--- src/rtl/quadrature_encoder_reader_if.sv ---
// Avalon-MM control port bundle for the quadrature encoder reader.
// The CPU side (master) drives address/strobes/write data; the block
// (slave) returns registered read data and a waitrequest that never stalls.
interface quadrature_encoder_reader_if;
    logic [31:0] writedata;
    logic [31:0] readdata;
    logic [3:0]  byteenable;
    logic [2:0]  address;
    logic        write;
    logic        read;
    logic        waitrequest;

    modport master (
        output writedata, byteenable, address, write, read,
        input  readdata, waitrequest
    );

    modport slave (
        input  writedata, byteenable, address, write, read,
        output readdata, waitrequest
    );
endinterface

--- src/rtl/quadrature_encoder_reader.sv ---
// Quadrature encoder reader: A/B/Z inputs are synchronised and glitch
// filtered, then decoded into a signed position count.  The block also
// provides a windowed velocity measurement, index capture, and illegal
// transition tracking, all exposed through an Avalon-MM register slave.
module quadrature_encoder_reader #(
    parameter int FILTER_LEN = 4
) (
    input  logic                              csi_MCLK_clk,
    input  logic                              rsi_MRST_reset,
    quadrature_encoder_reader_if.slave        avs_ctrl,
    input  logic                              enc_a,
    input  logic                              enc_b,
    input  logic                              enc_z
);

    // The filter commits on the cycle where the counter already holds
    // FILTER_LEN-1 mismatches, so that cycle is the FILTER_LEN-th mismatch.
    localparam logic [7:0] FILT_LAST = 8'(FILTER_LEN - 1);

    // Bit order for all per-channel vectors: [0]=A, [1]=B, [2]=Z.
    logic [2:0] sync1_q, sync1_d;
    logic [2:0] sync2_q, sync2_d;
    logic [2:0] filt_q, filt_d;
    logic [2:0] prev_q, prev_d;
    logic [7:0] fcnt_q [3];
    logic [7:0] fcnt_d [3];

    logic signed [31:0] position_q, position_d;
    logic [2:0]         ctrl_q, ctrl_d;
    logic               dir_q, dir_d;
    logic               err_q, err_d;
    logic               idx_seen_q, idx_seen_d;
    logic [15:0]        err_cnt_q, err_cnt_d;
    logic signed [31:0] velocity_q, velocity_d;
    logic [31:0]        window_q, window_d;
    logic signed [31:0] index_pos_q, index_pos_d;
    logic signed [31:0] acc_q, acc_d;
    logic [31:0]        timer_q, timer_d;
    logic [31:0]        readdata_q, readdata_d;

    logic               en;
    logic [1:0]         delta;
    logic               legal_step;
    logic               illegal_step;
    logic signed [31:0] step;
    logic               z_rise;
    logic               wr;
    logic               rd;

    // Maps the {A,B} level pair to its position in the forward cycle
    // 00 -> 10 -> 11 -> 01, so a forward move is always +1 modulo 4.
    function automatic logic [1:0] phase(input logic a, input logic b);
        logic [1:0] p;
        case ({a, b})
            2'b00:   p = 2'd0;
            2'b10:   p = 2'd1;
            2'b11:   p = 2'd2;
            default: p = 2'd3;
        endcase
        return p;
    endfunction

    function automatic logic [15:0] sat_inc16(input logic [15:0] v);
        return (v == 16'hFFFF) ? v : v + 16'd1;
    endfunction

    function automatic logic [31:0] be_merge(input logic [31:0] old_v,
                                             input logic [31:0] new_v,
                                             input logic [3:0]  be);
        logic [31:0] r;
        for (int i = 0; i < 4; i++)
            r[i*8 +: 8] = be[i] ? new_v[i*8 +: 8] : old_v[i*8 +: 8];
        return r;
    endfunction

    assign avs_ctrl.waitrequest = 1'b0;
    assign avs_ctrl.readdata    = readdata_q;

    assign wr = avs_ctrl.write;
    assign rd = avs_ctrl.read & ~avs_ctrl.write;
    assign en = ctrl_q[0];

    // Two-flop synchroniser followed by a per-channel persistence filter.
    always_comb begin
        sync1_d = {enc_z, enc_b, enc_a};
        sync2_d = sync1_q;
        prev_d  = filt_q;
        filt_d  = filt_q;
        for (int i = 0; i < 3; i++) begin
            fcnt_d[i] = 8'd0;
            if (sync2_q[i] != filt_q[i]) begin
                if (fcnt_q[i] == FILT_LAST)
                    filt_d[i] = sync2_q[i];
                else
                    fcnt_d[i] = fcnt_q[i] + 8'd1;
            end
        end
    end

    // Decode the filtered A/B pair against last cycle's pair into a signed step.
    always_comb begin
        delta        = phase(filt_q[0], filt_q[1]) - phase(prev_q[0], prev_q[1]);
        legal_step   = en && (delta == 2'd1 || delta == 2'd3);
        illegal_step = en && (delta == 2'd2);
        step         = 32'sd0;
        if (legal_step)
            step = ((delta == 2'd3) ^ ctrl_q[1]) ? -32'sd1 : 32'sd1;
        z_rise       = en && filt_q[2] && !prev_q[2];
    end

    // Register file, position/velocity update and registered read mux.
    always_comb begin
        position_d  = position_q;
        ctrl_d      = ctrl_q;
        dir_d       = dir_q;
        err_d       = err_q;
        idx_seen_d  = idx_seen_q;
        err_cnt_d   = err_cnt_q;
        velocity_d  = velocity_q;
        window_d    = window_q;
        index_pos_d = index_pos_q;
        acc_d       = acc_q;
        timer_d     = timer_q;
        readdata_d  = readdata_q;

        // Bus write beats index clear, which beats the decoded count.
        if (wr && avs_ctrl.address == 3'd0)
            position_d = be_merge(position_q, avs_ctrl.writedata, avs_ctrl.byteenable);
        else if (z_rise && ctrl_q[2])
            position_d = 32'sd0;
        else
            position_d = position_q + step;

        if (wr && avs_ctrl.address == 3'd1)
            ctrl_d = avs_ctrl.writedata[2:0];

        // Clears are applied before sets so a same-cycle event is not lost.
        if (wr && avs_ctrl.address == 3'd2) begin
            if (avs_ctrl.writedata[1]) err_d      = 1'b0;
            if (avs_ctrl.writedata[2]) idx_seen_d = 1'b0;
        end
        if (illegal_step) begin
            err_d     = 1'b1;
            err_cnt_d = sat_inc16(err_cnt_q);
        end
        if (legal_step)
            dir_d = step[31];
        if (z_rise) begin
            index_pos_d = position_q;
            idx_seen_d  = 1'b1;
        end

        // Velocity window: the accumulator sees every decoded count,
        // independent of what happened to POSITION this cycle.
        if (wr && avs_ctrl.address == 3'd5) begin
            window_d = be_merge(window_q, avs_ctrl.writedata, avs_ctrl.byteenable);
            timer_d  = 32'd0;
            acc_d    = 32'sd0;
        end else if (window_q == 32'd0) begin
            timer_d = 32'd0;
            acc_d   = acc_q + step;
        end else if (timer_q == window_q - 32'd1) begin
            velocity_d = acc_q + step;
            acc_d      = 32'sd0;
            timer_d    = 32'd0;
        end else begin
            timer_d = timer_q + 32'd1;
            acc_d   = acc_q + step;
        end

        if (rd) begin
            case (avs_ctrl.address)
                3'd0:    readdata_d = position_q;
                3'd1:    readdata_d = {29'd0, ctrl_q};
                3'd2:    readdata_d = {29'd0, idx_seen_q, err_q, dir_q};
                3'd3:    readdata_d = {16'd0, err_cnt_q};
                3'd4:    readdata_d = velocity_q;
                3'd5:    readdata_d = window_q;
                3'd6:    readdata_d = index_pos_q;
                default: readdata_d = 32'd0;
            endcase
        end
    end

    // State registers; reset clears everything at once, including the input path.
    always_ff @(posedge csi_MCLK_clk or posedge rsi_MRST_reset) begin
        if (rsi_MRST_reset) begin
            sync1_q     <= '0;
            sync2_q     <= '0;
            filt_q      <= '0;
            prev_q      <= '0;
            for (int i = 0; i < 3; i++) fcnt_q[i] <= 8'd0;
            position_q  <= '0;
            ctrl_q      <= '0;
            dir_q       <= 1'b0;
            err_q       <= 1'b0;
            idx_seen_q  <= 1'b0;
            err_cnt_q   <= '0;
            velocity_q  <= '0;
            window_q    <= '0;
            index_pos_q <= '0;
            acc_q       <= '0;
            timer_q     <= '0;
            readdata_q  <= '0;
        end else begin
            sync1_q     <= sync1_d;
            sync2_q     <= sync2_d;
            filt_q      <= filt_d;
            prev_q      <= prev_d;
            for (int i = 0; i < 3; i++) fcnt_q[i] <= fcnt_d[i];
            position_q  <= position_d;
            ctrl_q      <= ctrl_d;
            dir_q       <= dir_d;
            err_q       <= err_d;
            idx_seen_q  <= idx_seen_d;
            err_cnt_q   <= err_cnt_d;
            velocity_q  <= velocity_d;
            window_q    <= window_d;
            index_pos_q <= index_pos_d;
            acc_q       <= acc_d;
            timer_q     <= timer_d;
            readdata_q  <= readdata_d;
        end
    end

endmodule
--- src/flat_wrapper.sv ---
// flat-port wrapper written by rule: the top's interface ports become plain ports
module quadrature_encoder_reader_flat 
#(
    parameter int FILTER_LEN = 4
)
  (csi_MCLK_clk, rsi_MRST_reset, enc_a, enc_b, enc_z, avs_ctrl_writedata, avs_ctrl_byteenable, avs_ctrl_address, avs_ctrl_write, avs_ctrl_read, avs_ctrl_readdata, avs_ctrl_waitrequest);
  quadrature_encoder_reader_if avs_ctrl_i ();
  input  logic csi_MCLK_clk;
  input  logic rsi_MRST_reset;
  input  logic enc_a;
  input  logic enc_b;
  input  logic enc_z;
  input wire logic [$bits(avs_ctrl_i.writedata)-1:0] avs_ctrl_writedata;
  input wire logic [$bits(avs_ctrl_i.byteenable)-1:0] avs_ctrl_byteenable;
  input wire logic [$bits(avs_ctrl_i.address)-1:0] avs_ctrl_address;
  input wire logic [$bits(avs_ctrl_i.write)-1:0] avs_ctrl_write;
  input wire logic [$bits(avs_ctrl_i.read)-1:0] avs_ctrl_read;
  output wire logic [$bits(avs_ctrl_i.readdata)-1:0] avs_ctrl_readdata;
  output wire logic [$bits(avs_ctrl_i.waitrequest)-1:0] avs_ctrl_waitrequest;
  assign avs_ctrl_i.writedata = avs_ctrl_writedata;
  assign avs_ctrl_i.byteenable = avs_ctrl_byteenable;
  assign avs_ctrl_i.address = avs_ctrl_address;
  assign avs_ctrl_i.write = avs_ctrl_write;
  assign avs_ctrl_i.read = avs_ctrl_read;
  assign avs_ctrl_readdata = avs_ctrl_i.readdata;
  assign avs_ctrl_waitrequest = avs_ctrl_i.waitrequest;
  quadrature_encoder_reader #(.FILTER_LEN(FILTER_LEN)) u_core (.csi_MCLK_clk(csi_MCLK_clk), .rsi_MRST_reset(rsi_MRST_reset), .avs_ctrl(avs_ctrl_i), .enc_a(enc_a), .enc_b(enc_b), .enc_z(enc_z));
endmodule
--- config.mk ---
export PLATFORM = ihp-sg13g2
export DESIGN_NAME = quadrature_encoder_reader_flat
export DESIGN_NICKNAME = d
export VERILOG_FILES = /design/src/rtl/quadrature_encoder_reader_if.sv /design/src/rtl/quadrature_encoder_reader.sv /design/src/flat_wrapper.sv
export SDC_FILE = /design/constraint.sdc
export NUM_CORES = 1
export LEC_CHECK = 0
export BUFFER_PORTS_ARGS = -buffer_cell sg13g2_buf_2
export CAP_MARGIN = 20
export CORE_UTILIZATION = 41
export DETAILED_ROUTE_END_ITERATION = 8
export GPL_TIMING_DRIVEN = 0
export PLACE_DENSITY = 0.66
export SLEW_MARGIN = 15
export SYNTH_ARGS = -nofsm -noshare
export SYNTH_HDL_FRONTEND = slang
export SYNTH_SLANG_ARGS = --single-unit
--- constraint.sdc ---
create_clock -name csi_MCLK_clk -period 10.6 [get_ports csi_MCLK_clk]
set_clock_uncertainty 0.1 [all_clocks]
set_input_delay 2.12 -clock csi_MCLK_clk [delete_from_list [all_inputs] [get_ports csi_MCLK_clk]]
set_output_delay 2.12 -clock csi_MCLK_clk [all_outputs]
set_load 0.05 [all_outputs]
# --- Word-level counts from Yosys, hierarchy flattened ---
# Index checks and enable logic that the tools add are counted.
totals:
  ff_bits: 282
  input_bits: 46
  output_inout_bits: 33
  wordCells: 126
classes:
  n_addsub: 9
  eq_ne: 25
  n_mux: 29
  bitwise_logic: 6
  n_reduce_logical: 30
op_table:
  columns: ["cell", "n"]
  rows:
  - ["$mux W32", 10]
  - ["$pmux W32 S7", 1]
  - ["$mux W8", 10]
  - ["$add A32 B32 Y32", 2]
  - ["$add A32 B1 Y32 const B", 1]
  - ["$eq A32 B32 Y1", 1]
  - ["$logic_not A32 Y1", 1]
  - ["$sub A32 B1 Y32 const B", 1]
  - ["$add A8 B1 Y8 const B", 3]
  - ["$eq A8 B2 Y1 const B", 3]
  - ["$reduce_and A2 Y1", 10]
  - ["$add A16 B1 Y16 const B", 1]
  - ["$eq A16 B16 Y1 const B", 1]
  - ["$eq A2 B2 Y1 const B", 6]
  - ["$pmux W2 S3", 2]
  - ["$eq A3 B3 Y1 const B", 3]
  - ["$logic_and A1 B1 Y1", 9]
  - ["$ne A2 B2 Y1 const B", 4]
  - ["$reduce_bool A2 Y1", 4]
  - ["$eq A3 B2 Y1 const B", 2]
  - ["$mux W1", 6]
  - ["$logic_not A2 Y1", 2]
  - ["$not A1 Y1", 4]
  - ["$eq A3 B1 Y1 const B", 1]
  - ["other kinds (9)", 11]

# --- Depth between registers and ports, before layout ---
# Gate-level depths: netlist (run 1).
logic_depth:
  word_depth: 11
  ltp_mapped: 14
  depth_no_buf: 8

# --- Least setup slack after synthesis (run 1) ---
# No wires, ideal clock.
synth_timing:
  path_type: "input to register"
  from: "in avs_ctrl_address[0]"
  to: "reg u_core.window_q[6]"
  setup_ns: 0.122
  arrival_ns: 3.235
  required_ns: 10.378
  path_slack_ns: 7.143
  stages: 10
  n_path_buf: 4
  path_cell_list: "buf_2 -> inv_1 -> nor2_1 -> and2_1 -> buf_1 -> and2_1 -> buf_1 -> and2_1 -> buf_1 -> mux2_1"
synth_between:
  elab_chain_cells: 3
synth_rtl:
  columns: ["item", "line", "text"]
  rows:
  - ["from (decl)", "flat_wrapper.sv:15", "input wire logic [$bits(avs_ctrl_i.address)-1:0] avs_ctrl_address;"]
  - ["$eq A3 B3 Y1", "quadrature_encoder_reader.sv:155", "if (wr && avs_ctrl.address == 3'd5) begin"]
  - ["$logic_and A1 B1 Y1", "quadrature_encoder_reader.sv:155", null]
  - ["$reduce_and A2 Y1 (no source line)", null, null]
  - ["to (signal assigned)", "quadrature_encoder_reader.sv:218", "window_q <= window_d;"]
  - ["to (decl)", "quadrature_encoder_reader.sv:35", "logic [31:0] window_q, window_d;"]
# No other way between the ends.
# A chain may end at the register's enable or synchronous reset.

# --- Worst setup path in the final report (run 1) ---
layout_timing:
  from: "in avs_ctrl_address[2]"
  to: "reg u_core.position_q[6]"
layout_between:
  elab_chain_cells: 3
  word_cells_on_any_way: 4
  cone_classes: "1 x eq/ne; 1 x mux; 2 x reduce/logical"
layout_rtl:
  columns: ["item", "line", "text"]
  rows:
  - ["$logic_not A3 Y1 (*)", "quadrature_encoder_reader.sv:127", "if (wr && avs_ctrl.address == 3'd0)"]
  - ["$logic_and A1 B1 Y1 (*)", "quadrature_encoder_reader.sv:127", null]
  - ["$ne A2 B2 Y1 (no source line) or $mux W32 (tied branches)", null, null]
  - ["to (signal assigned)", "quadrature_encoder_reader.sv:211", "position_q <= position_d;"]
  - ["to (decl)", "quadrature_encoder_reader.sv:28", "logic signed [31:0] position_q, position_d;"]
# Mark *: on every way between the ends. The rest lies on a longest branch, timed or not.

==> results of run 1 <==
==> power breakdown <==
group          switching, µW  internal, µW
clock network            337           686
registers               60.4          1760
logic                    675           464
==> flip-flops by register name (all words and copies together) (netlist names) <==
name / count
u_core.timer_q: 32
u_core.velocity_q: 32
u_core.position_q: 32
u_core.idx_seen_q: 1
u_core.sync1_q: 3
u_core.dir_q: 1
u_core.filt_q: 3
u_core.acc_q: 32
u_core.prev_q: 3
u_core.err_cnt_q: 16
u_core.window_q: 32
u_core.sync2_q: 3
u_core.err_q: 1
u_core.fcnt_q: 24
u_core.index_pos_q: 32
u_core.avs_ctrl.readdata: 32
u_core.ctrl_q: 3
==> per-layer routing <==
| metal | vias up | routed length (µm) |
|---|---|---|
| Metal1 | 7311 | - |
| Metal2 | 7025 | 36100 |
| Metal3 | 772 | 32500 |
| Metal4 | 7 | 6840 |
| Metal5 | - | 18 |
==> worst max path at each step <==
| stage | to | cells after the start |
|---|---|---|
| 3_5_place_dp | u_core.position_q[6] | 13 |
| 6_report | u_core.position_q[6] | 13 |
| 4_1_cts | u_core.position_q[26] | 13 |
| 2_1_floorplan | u_core.acc_q[0] | 1 |
| 5_1_grt | u_core.position_q[26] | 13 |
| 3_3_place_gp | u_core.timer_q[22] | 2 |
==> layout make-up <==
type                       count  area, µm²
fill                        4420      41000
multi-input combinational   1323      14900
sequential                   282      13800
buffer                       268       3060
clock buffer                  50       2270
timing repair buffer         202       1600
inverter                      52        294
tie                            1       7.26
==> metrics by stage <==
step	instance area, µm²	std cells
final	35900	2178
after CTS	35900	2178
after global placement	32700	1998
after global routing	35900	2178
after detailed placement	33600	2128
after floorplan	32000	1926
==> synth_stat cells, drive strengths merged, types with 55 or more instances <==
| library cell | instances | area [µm²] |
|---|---|---|
| a21oi | 78 | 729 |
| a22oi | 70 | 759 |
| buf | 268 | 3060 |
| dfrbpq | 282 | 13800 |
| mux2 | 135 | 2450 |
| nand2 | 130 | 958 |
| nand3 | 81 | 735 |
| nor2 | 171 | 1430 |
| nor3 | 55 | 528 |
| nor4 | 55 | 751 |
| o21ai | 107 | 971 |
| xnor2 | 96 | 1390 |
| xor2 | 63 | 914 |
==> kinds of logic (layout without fill, tap and decap cells) <==
| group | count (synthesis) | count (layout) | synth area share [%] |
|---|---|---|---|
| buffers and inverters | 320 | 572 | 10.5 |
| DFF | 282 | 282 | 43.1 |
| muxes | 137 | 137 | 7.88 |
| xor gates and xnor gates | 159 | 159 | 7.20 |
| AOI/OAI and AO/OA | 291 | 291 | 9.20 |
| and+or+nand+nor | 736 | 736 | 22.1 |
| other | 1 | 1 | 0.0227 |
==> flow_metrics.py, run 1 <==
metrics = {
    "outcome": {
        "status": "complete, no violations",
    },
    "sta": {
        "slew_violations": 0,
        "finalHoldViolCount": 0,
        "finalCriticalPeriod_ns": 4.31,
        "setup_viol": 0,
        "setup_ws_ns": 6.29,
        "relSlewSlack_pct": 74.4,
        "min_period_over_period_pct": 40.6,
        "hold_slack_ns": 0.0919,
        "rsz0062_at_grt": "false",
        "setup_tns_ns": 0,
        "fmax_ghz": 0.232,
        "worstMarginPinSlew_ns": 0.642,
        "fanout_violations": 0,
    },
    "drt": {
        "antenna_left": 0,
        "via_count": 15115,
        "first_pass_iters": 5,
        "drt_iter0_drc": 1240,
        "via_per_inst": 6.94,
        "wl_per_cell_um": 34.6,
        "wirelength_um": 75500,
        "drc_errors": 0,
    },
    "die": {
        "coreArea_mm2": 0.0770,
        "initial_utilization_pct": 41.6,
        "fp.dieW_um": 315,
        "io_pins": 79,
        "die_y_um": 315,
        "die-area_mm2": 0.0990,
        "tap_cells": 0,
        "num_rows": 73,
    },
    "grt": {
        "grt_pass1_vias": 14699,
        "grt_usage_pct": 9.84,
        "grt_max_degree": 9,
        "grt_first_pass_wirelength_um": 111000,
        "busiest_layer": "Metal2",
        "grt_antenna_before_repair": 0,
        "use_metal2_pct": 23.9,
        "grt.overflow.total": 0,
        "grt_util_metal4_pct": 1.13,
        "use_metal3_pct": 15.2,
    },
    "setup_path": {
        "worstSetupPathType": "primary input to flip-flop",
        "end_kind": "flip-flop",
        "critical_path.top_delay_family": "buffers and inverters",
        "startpoint": "avs_ctrl_address[2]",
        "path_cells": "buf_2 -> buf_2 -> buf_1 -> nor3_1 -> nand2_1 -> o21ai_1 -> buf_1 -> buf_2 -> buf_1 -> buf_2 -> buf_1 -> o21ai_1 -> a21o_1",
        "max_stage_delay_ns": 0.38,
        "r2r_start": "u_core.window_q[1]",
        "cp-start-kind": "primary input",
        "worst_path_max_delay_cell": "nand2_1",
        "required_ns": 10.65,
        "crit_buf_inv": 8,
        "crit_fanout": 8,
        "rrSetupSlack_ns": 7.70,
        "cp_data_arrival_time_ns": 4.36,
        "r2r_cells": 16,
        "reg2reg_to": "u_core.acc_q[17]",
    },
    "clock_tree": {
        "postCtsHoldBufs": 0,
        "post_cts_resized": 0,
        "cts_setup_buffers": 0,
        "cts.sinks": 282,
        "tritoncts": "built",
        "path_clk_slew_ns": 0.03,
        "cts.htree.levels": 3,
        "clock_latency_ns": 0.27,
        "cts-root-buf": "buf_16",
        "cts-buffers-inserted": 45,
        "cts_buffer_depth": 3,
    },
    "power_and_ir_drop": {
        "ir_drop_mv": 2.95,
        "power.density_mw_per_mm2": 111,
        "finalPower_uw": 3990,
        "leakage_uw": 2.81,
    },
    "placement": {
        "post-place-ws_ns": 6.15,
        "io_buffers": 72,
        "place_congestion": 0.489,
        "hpwl_um": 60900,
    },
    "yosys": {
        "ys_types": 40,
        "ys_seq_area_share_pct": 43.1,
        "synth_area_per_cell_um2": 16.6,
        "ys_seq_elements": 282,
        "yosys_warnings": 1,
        "syn-num-nets": 1972,
        "netlist_instances": 1926,
        "syn-cell-area_mm2": 0.0320,
        "ys.flop_type": "dfrbpq_1",
    },
    "job": {
        "maxCapViolations": 0,
    },
    "worst_hold_path": {
        "hold_path_class": "flip-flop to flip-flop",
        "whs_endpoint": "u_core.sync2_q[1]",
        "holdCritStartpoint": "u_core.sync1_q[1]",
        "hold_depth": 0,
    },
    "final_layout": {
        "layout_common_cells": "buf_1 (309), dfrbpq_1 (282), mux2_1 (135)",
        "drive_gt1_share_pct": 13.9,
        "syn_to_final_growth_pct": 12.1,
        "antenna_cells": 0,
        "layout_commonest_cell": "buf_1",
        "nNetsFinal": 2221,
        "fin_util_pct": 46.7,
    },
}
(Power assumes the default switching activity.)
==> run 2: changes to the inputs <==
Clock period 10.6 ns to 4.1 ns, I/O delays scaled along.
==> run 2 against run 1 <==
  * Final area barely moved
  * Clock power grew to 2.6 times the previous value
  * First-iteration DRC count decreased by 0.89%
  * Sequential power grew to 2.6 times the previous value
  * Critical endpoint unchanged
==> flow_metrics.py, run 2 (synthesized netlist as in run 1, its figures left out) <==
metrics = {
    "setup_path": {
        "required_ns": 4.16,
        "max_stage_delay_ns": 0.37,
        "crit_buf_inv": 8,
        "end_kind": "flip-flop",
        "worstSetupPathType": "primary input to flip-flop",
        "cp-start-kind": "primary input",
        "worst_path_max_delay_cell": "nor3_1",
        "critical_path.top_delay_family": "buffers and inverters",
        "cp_data_arrival_time_ns": 3.11,
        "crit_fanout": 8,
        "path_cells": "buf_2 -> buf_2 -> buf_1 -> nor3_1 -> nand2_1 -> o21ai_1 -> buf_1 -> buf_2 -> buf_1 -> buf_2 -> buf_1 -> o21ai_1 -> a21o_1",
    },
    "drt": {
        "drc_errors": 0,
        "antenna_left": 0,
        "drt_iter0_drc": 1229,
        "first_pass_iters": 5,
        "wirelength_um": 75700,
        "wl_per_cell_um": 34.8,
        "via_count": 15269,
        "via_per_inst": 7.01,
    },
    "sta": {
        "finalCriticalPeriod_ns": 3.05,
        "min_period_over_period_pct": 74.5,
        "rsz0062_at_grt": "false",
        "setup_ws_ns": 1.05,
        "fanout_violations": 0,
        "hold_slack_ns": 0.0896,
        "relSlewSlack_pct": 75.2,
        "setup_tns_ns": 0,
        "fmax_ghz": 0.328,
        "finalHoldViolCount": 0,
        "slew_violations": 0,
        "worstMarginPinSlew_ns": 0.622,
        "setup_viol": 0,
    },
    "clock_tree": {
        "postCtsHoldBufs": 0,
        "post_cts_resized": 0,
        "tritoncts": "built",
        "cts_setup_buffers": 0,
        "path_clk_slew_ns": 0.03,
        "clock_latency_ns": 0.27,
        "cts.sinks": 282,
        "cts-root-buf": "buf_16",
        "cts-buffers-inserted": 45,
        "cts_buffer_depth": 3,
        "cts.htree.levels": 3,
    },
    "die": {
        "tap_cells": 0,
        "initial_utilization_pct": 41.6,
        "fp.dieW_um": 315,
        "coreArea_mm2": 0.0770,
        "die-area_mm2": 0.0990,
        "die_y_um": 315,
        "num_rows": 73,
        "io_pins": 79,
    },
    "placement": {
        "post-place-ws_ns": 0.907,
        "place_congestion": 0.488,
        "hpwl_um": 60800,
        "io_buffers": 72,
    },
    "grt": {
        "use_metal3_pct": 15.1,
        "grt.overflow.total": 0,
        "busiest_layer": "Metal2",
        "grt_util_metal4_pct": 1.33,
        "grt_max_degree": 9,
        "use_metal2_pct": 24.1,
        "grt_pass1_vias": 14806,
        "grt_usage_pct": 9.89,
        "grt_first_pass_wirelength_um": 112000,
        "grt_antenna_before_repair": 0,
    },
    "power_and_ir_drop": {
        "power.density_mw_per_mm2": 287,
        "p_int_uw": 7530,
        "p_clk_share_pct": 25.7,
        "seqPwrFrac_pct": 45.7,
        "power_frac_comb_pct": 28.6,
        "ir_drop_mv": 5.93,
        "net-switching-power_uw": 2790,
        "leakage_uw": 2.81,
        "swShare_pct": 27.0,
    },
    "final_layout": {
        "layout_commonest_cell": "buf_1",
        "drive_gt1_share_pct": 13.9,
        "nNetsFinal": 2220,
        "syn_to_final_growth_pct": 12.0,
        "antenna_cells": 0,
        "fin_util_pct": 46.7,
        "layout_common_cells": "buf_1 (308), dfrbpq_1 (282), mux2_1 (135)",
    },
    "outcome": {
        "status": "complete, no violations",
    },
    "worst_hold_path": {
        "hold_path_class": "flip-flop to flip-flop",
    },
    "job": {
        "maxCapViolations": 0,
    },
}
-- run 2: area by class of cell --
| type | count | area (µm²) |
|---|---|---|
| sequential | 282 | 13800 |
| fill | 4421 | 41100 |
| inverter | 52 | 296 |
| tie | 1 | 7.26 |
| clock buffer | 50 | 2270 |
| multi-input combinational | 1323 | 14900 |
| buffer | 268 | 3060 |
| timing repair buffer | 201 | 1590 |
-- run 2: final timing paths --
path | start | to | slack [ns] | depth (start not counted)
max in group asynchronous | rsi_MRST_reset | u_core.window_q[22] | 2.13 | 6
max | avs_ctrl_address[2] | u_core.position_q[6] | 1.05 | 13
min in group asynchronous | rsi_MRST_reset | u_core.velocity_q[24] | 1.13 | 4
min | u_core.sync1_q[1] | u_core.sync2_q[1] | 0.09 | 0
min reg2reg | u_core.sync1_q[1] | u_core.sync2_q[1] | 0.09 | 0
max reg2reg | u_core.filt_q[1] | u_core.acc_q[7] | 1.20 | 16
-- run 2: layer usage --
layer / vias to the layer above / part of all wire (%) / wire [µm]
Metal1: 7323 / - / -
Metal2: 7104 / 48 / 36100
Metal3: 814 / 43 / 32200
Metal4: 28 / 9.4 / 7140
Metal5: - / 0.37 / 281
-- run 2: metrics by stage --
stage | std cells | power [µW] | area, µm²
floorplan | 1926 | 6850 | 32000
global placement | 1998 | 7490 | 32700
detailed placement | 2127 | 7640 | 33600
CTS | 2177 | 10300 | 35900
global route | 2177 | 10700 | 35900
finish | 2177 | 10300 | 35900
-- run 2: power groups by stage --
stage / registers (µW) / clock network, µW / logic [µW]
6_report: 4710 / 2660 / 2950
4_1_cts: 4710 / 2660 / 2920
3_5_place_dp: 4740 / 0 / 2900
5_1_grt: 4750 / 2770 / 3200
2_1_floorplan: 4820 / 0 / 2030
3_3_place_gp: 4770 / 0 / 2720
==> run 3: changes to the inputs <==
Clock period 4.1 ns to 3.1 ns, I/O delays scaled along.
==> run 3 against run 2 <==
  * Setup slack worse by 0.84 ns
  * Final area is essentially flat
  * Combinational power increased by 32%
  * Highest routed layer unchanged
==> flow_metrics.py, run 3 (synthesized netlist as in run 1, its figures left out) <==
metrics = {
    "clock_tree": {
        "cts-buffers-inserted": 45,
        "clock_latency_ns": 0.27,
        "cts.sinks": 282,
        "cts.htree.levels": 3,
        "cts_buffer_depth": 3,
        "postCtsHoldBufs": 0,
        "tritoncts": "built",
        "cts-root-buf": "buf_16",
        "path_clk_slew_ns": 0.02,
    },
    "die": {
        "tap_cells": 0,
        "io_pins": 79,
        "initial_utilization_pct": 41.6,
        "num_rows": 73,
        "die_y_um": 315,
        "fp.dieW_um": 315,
        "die-area_mm2": 0.0990,
        "coreArea_mm2": 0.0770,
    },
    "placement": {
        "hpwl_um": 61000,
        "io_buffers": 72,
        "post_dp_cell_area_mm2": 0.0336,
        "place_congestion": 0.499,
    },
    "final_layout": {
        "antenna_cells": 0,
        "syn_to_final_growth_pct": 12.1,
        "nFillCells": 4432,
        "nNetsFinal": 2221,
        "layout_common_cells": "buf_1 (306), dfrbpq_1 (282), mux2_1 (135)",
        "drive_gt1_share_pct": 14.0,
        "fin_area_mm2": 0.0359,
        "fin_util_pct": 46.7,
        "layout_commonest_cell": "buf_1",
    },
    "setup_path": {
        "worst_path_max_delay_cell": "buf_1",
        "rrSetupSlack_ns": 0.20,
        "cp_data_arrival_time_ns": 2.94,
        "worstSetupPathType": "flip-flop to flip-flop",
        "max_stage_delay_ns": 0.26,
        "cp-start-kind": "flip-flop",
        "cp_common_cell": "buf_1",
        "crit_fanout": 8,
        "reg2reg_to": "u_core.acc_q[7]",
        "end_kind": "flip-flop",
        "crit_buf_inv": 9,
        "startpoint": "u_core.filt_q[1]",
        "critical_path.top_delay_family": "buffers and inverters",
        "required_ns": 3.14,
        "cp_num_cells": 16,
        "r2r_cells": 16,
        "path_cells": "buf_2 -> xnor2_1 -> buf_2 -> and4_1 -> buf_1 -> nor2_1 -> buf_4 -> buf_1 -> buf_4 -> buf_1 -> buf_2 -> buf_1 -> nand4_1 -> o21ai_1 -> xor2_1 -> nor2b_2",
        "r2r_start": "u_core.filt_q[1]",
        "endpoint": "u_core.acc_q[7]",
    },
    "drt": {
        "drt_iter0_drc": 1173,
        "via_per_inst": 6.93,
        "wirelength_um": 75800,
        "wl_per_cell_um": 34.8,
        "antenna_left": 0,
        "drc_errors": 0,
        "via_count": 15096,
        "first_pass_iters": 5,
    },
    "sta": {
        "slew_violations": 0,
        "worstMarginPinSlew_ns": 0.636,
        "rsz0062_at_grt": "false",
        "fmax_ghz": 0.345,
        "min_period_over_period_pct": 93.5,
        "setup_viol": 0,
        "finalHoldViolCount": 0,
        "hold_slack_ns": 0.0948,
        "finalCriticalPeriod_ns": 2.90,
        "setup_tns_ns": 0,
        "relSlewSlack_pct": 74.6,
        "fanout_violations": 0,
    },
    "grt": {
        "grt_max_degree": 9,
        "grt_usage_pct": 9.90,
        "grt_pass1_vias": 14897,
        "grt_antenna_before_repair": 0,
        "grt.overflow.total": 0,
        "grt_first_pass_wirelength_um": 112000,
    },
    "power_and_ir_drop": {
        "seqPwrFrac_pct": 45.6,
        "p_clk_share_pct": 25.8,
        "swShare_pct": 27.1,
        "leakage_uw": 2.80,
        "finalPower_uw": 13700,
        "power.density_mw_per_mm2": 380,
        "power_frac_comb_pct": 28.6,
        "net-switching-power_uw": 3700,
        "p_int_uw": 9960,
        "ir_drop_mv": 5.20,
    },
    "job": {
        "maxCapViolations": 0,
    },
    "worst_hold_path": {
        "hold_depth": 0,
        "hold_path_class": "flip-flop to flip-flop",
    },
    "outcome": {
        "status": "complete, no violations",
    },
}
run 3: cell types whose count changed in the layout (fill, tap and decap cells not counted):
cell   delta
buf_1     -2
inv_4     +1
buf_2     +2
buf_4     +1
inv_2     -1
run 3: worst min-delay path by stage:
stage	start	to
floorplan	u_core.sync1_q[0]	u_core.sync2_q[0]
global placement	u_core.sync1_q[2]	u_core.sync2_q[2]
detailed placement	u_core.sync1_q[2]	u_core.sync2_q[2]
CTS	u_core.sync1_q[2]	u_core.sync2_q[2]
global route	u_core.sync1_q[2]	u_core.sync2_q[2]
finish	u_core.sync1_q[2]	u_core.sync2_q[2]
run 3: metrics by stage:
stage / worst slack [ns] / cells
after floorplan: 0.939 / 1926
after global placement: 0.182 / 1998
after detailed placement: 0.134 / 2127
after CTS: 0.109 / 2177
after global routing: 0.0304 / 2178
final: 0.203 / 2178
run 3: layout make-up:
type	instances	area [µm²]	share of cell area, %
timing repair buffer	202	1610	4.47
multi-input combinational	1323	14900	41.4
tie	1	7.26	0.0202
clock buffer	50	2270	6.31
inverter	52	299	0.833
buffer	268	3060	8.52
sequential	282	13800	38.5
run 3: power by group through the flow:
stage | clock network (µW) | logic, µW | registers, µW
detailed placement | 0 | 3820 | 6270
global route | 3660 | 4230 | 6280
global placement | 0 | 3590 | 6280
floorplan | 0 | 2680 | 6350
CTS | 3520 | 3850 | 6240
finish | 3520 | 3900 | 6230
run 3: repair_timing:
item / 4_1_cts / 5_1_grt
setup buffers: 0 / 1
resized for setup: 0 / 2
setup endpoints to repair: 0 / 17
run 3: routing by layer:
layer | track usage, % | vias up | wire length (µm)
Metal2 | 23.9 | 7029 | 36500
Metal3 | 15.5 | 733 | 32800
Metal5 | 0 | - | 122
Metal1 | - | 7316 | -
Metal4 | 1.18 | 18 | 6370
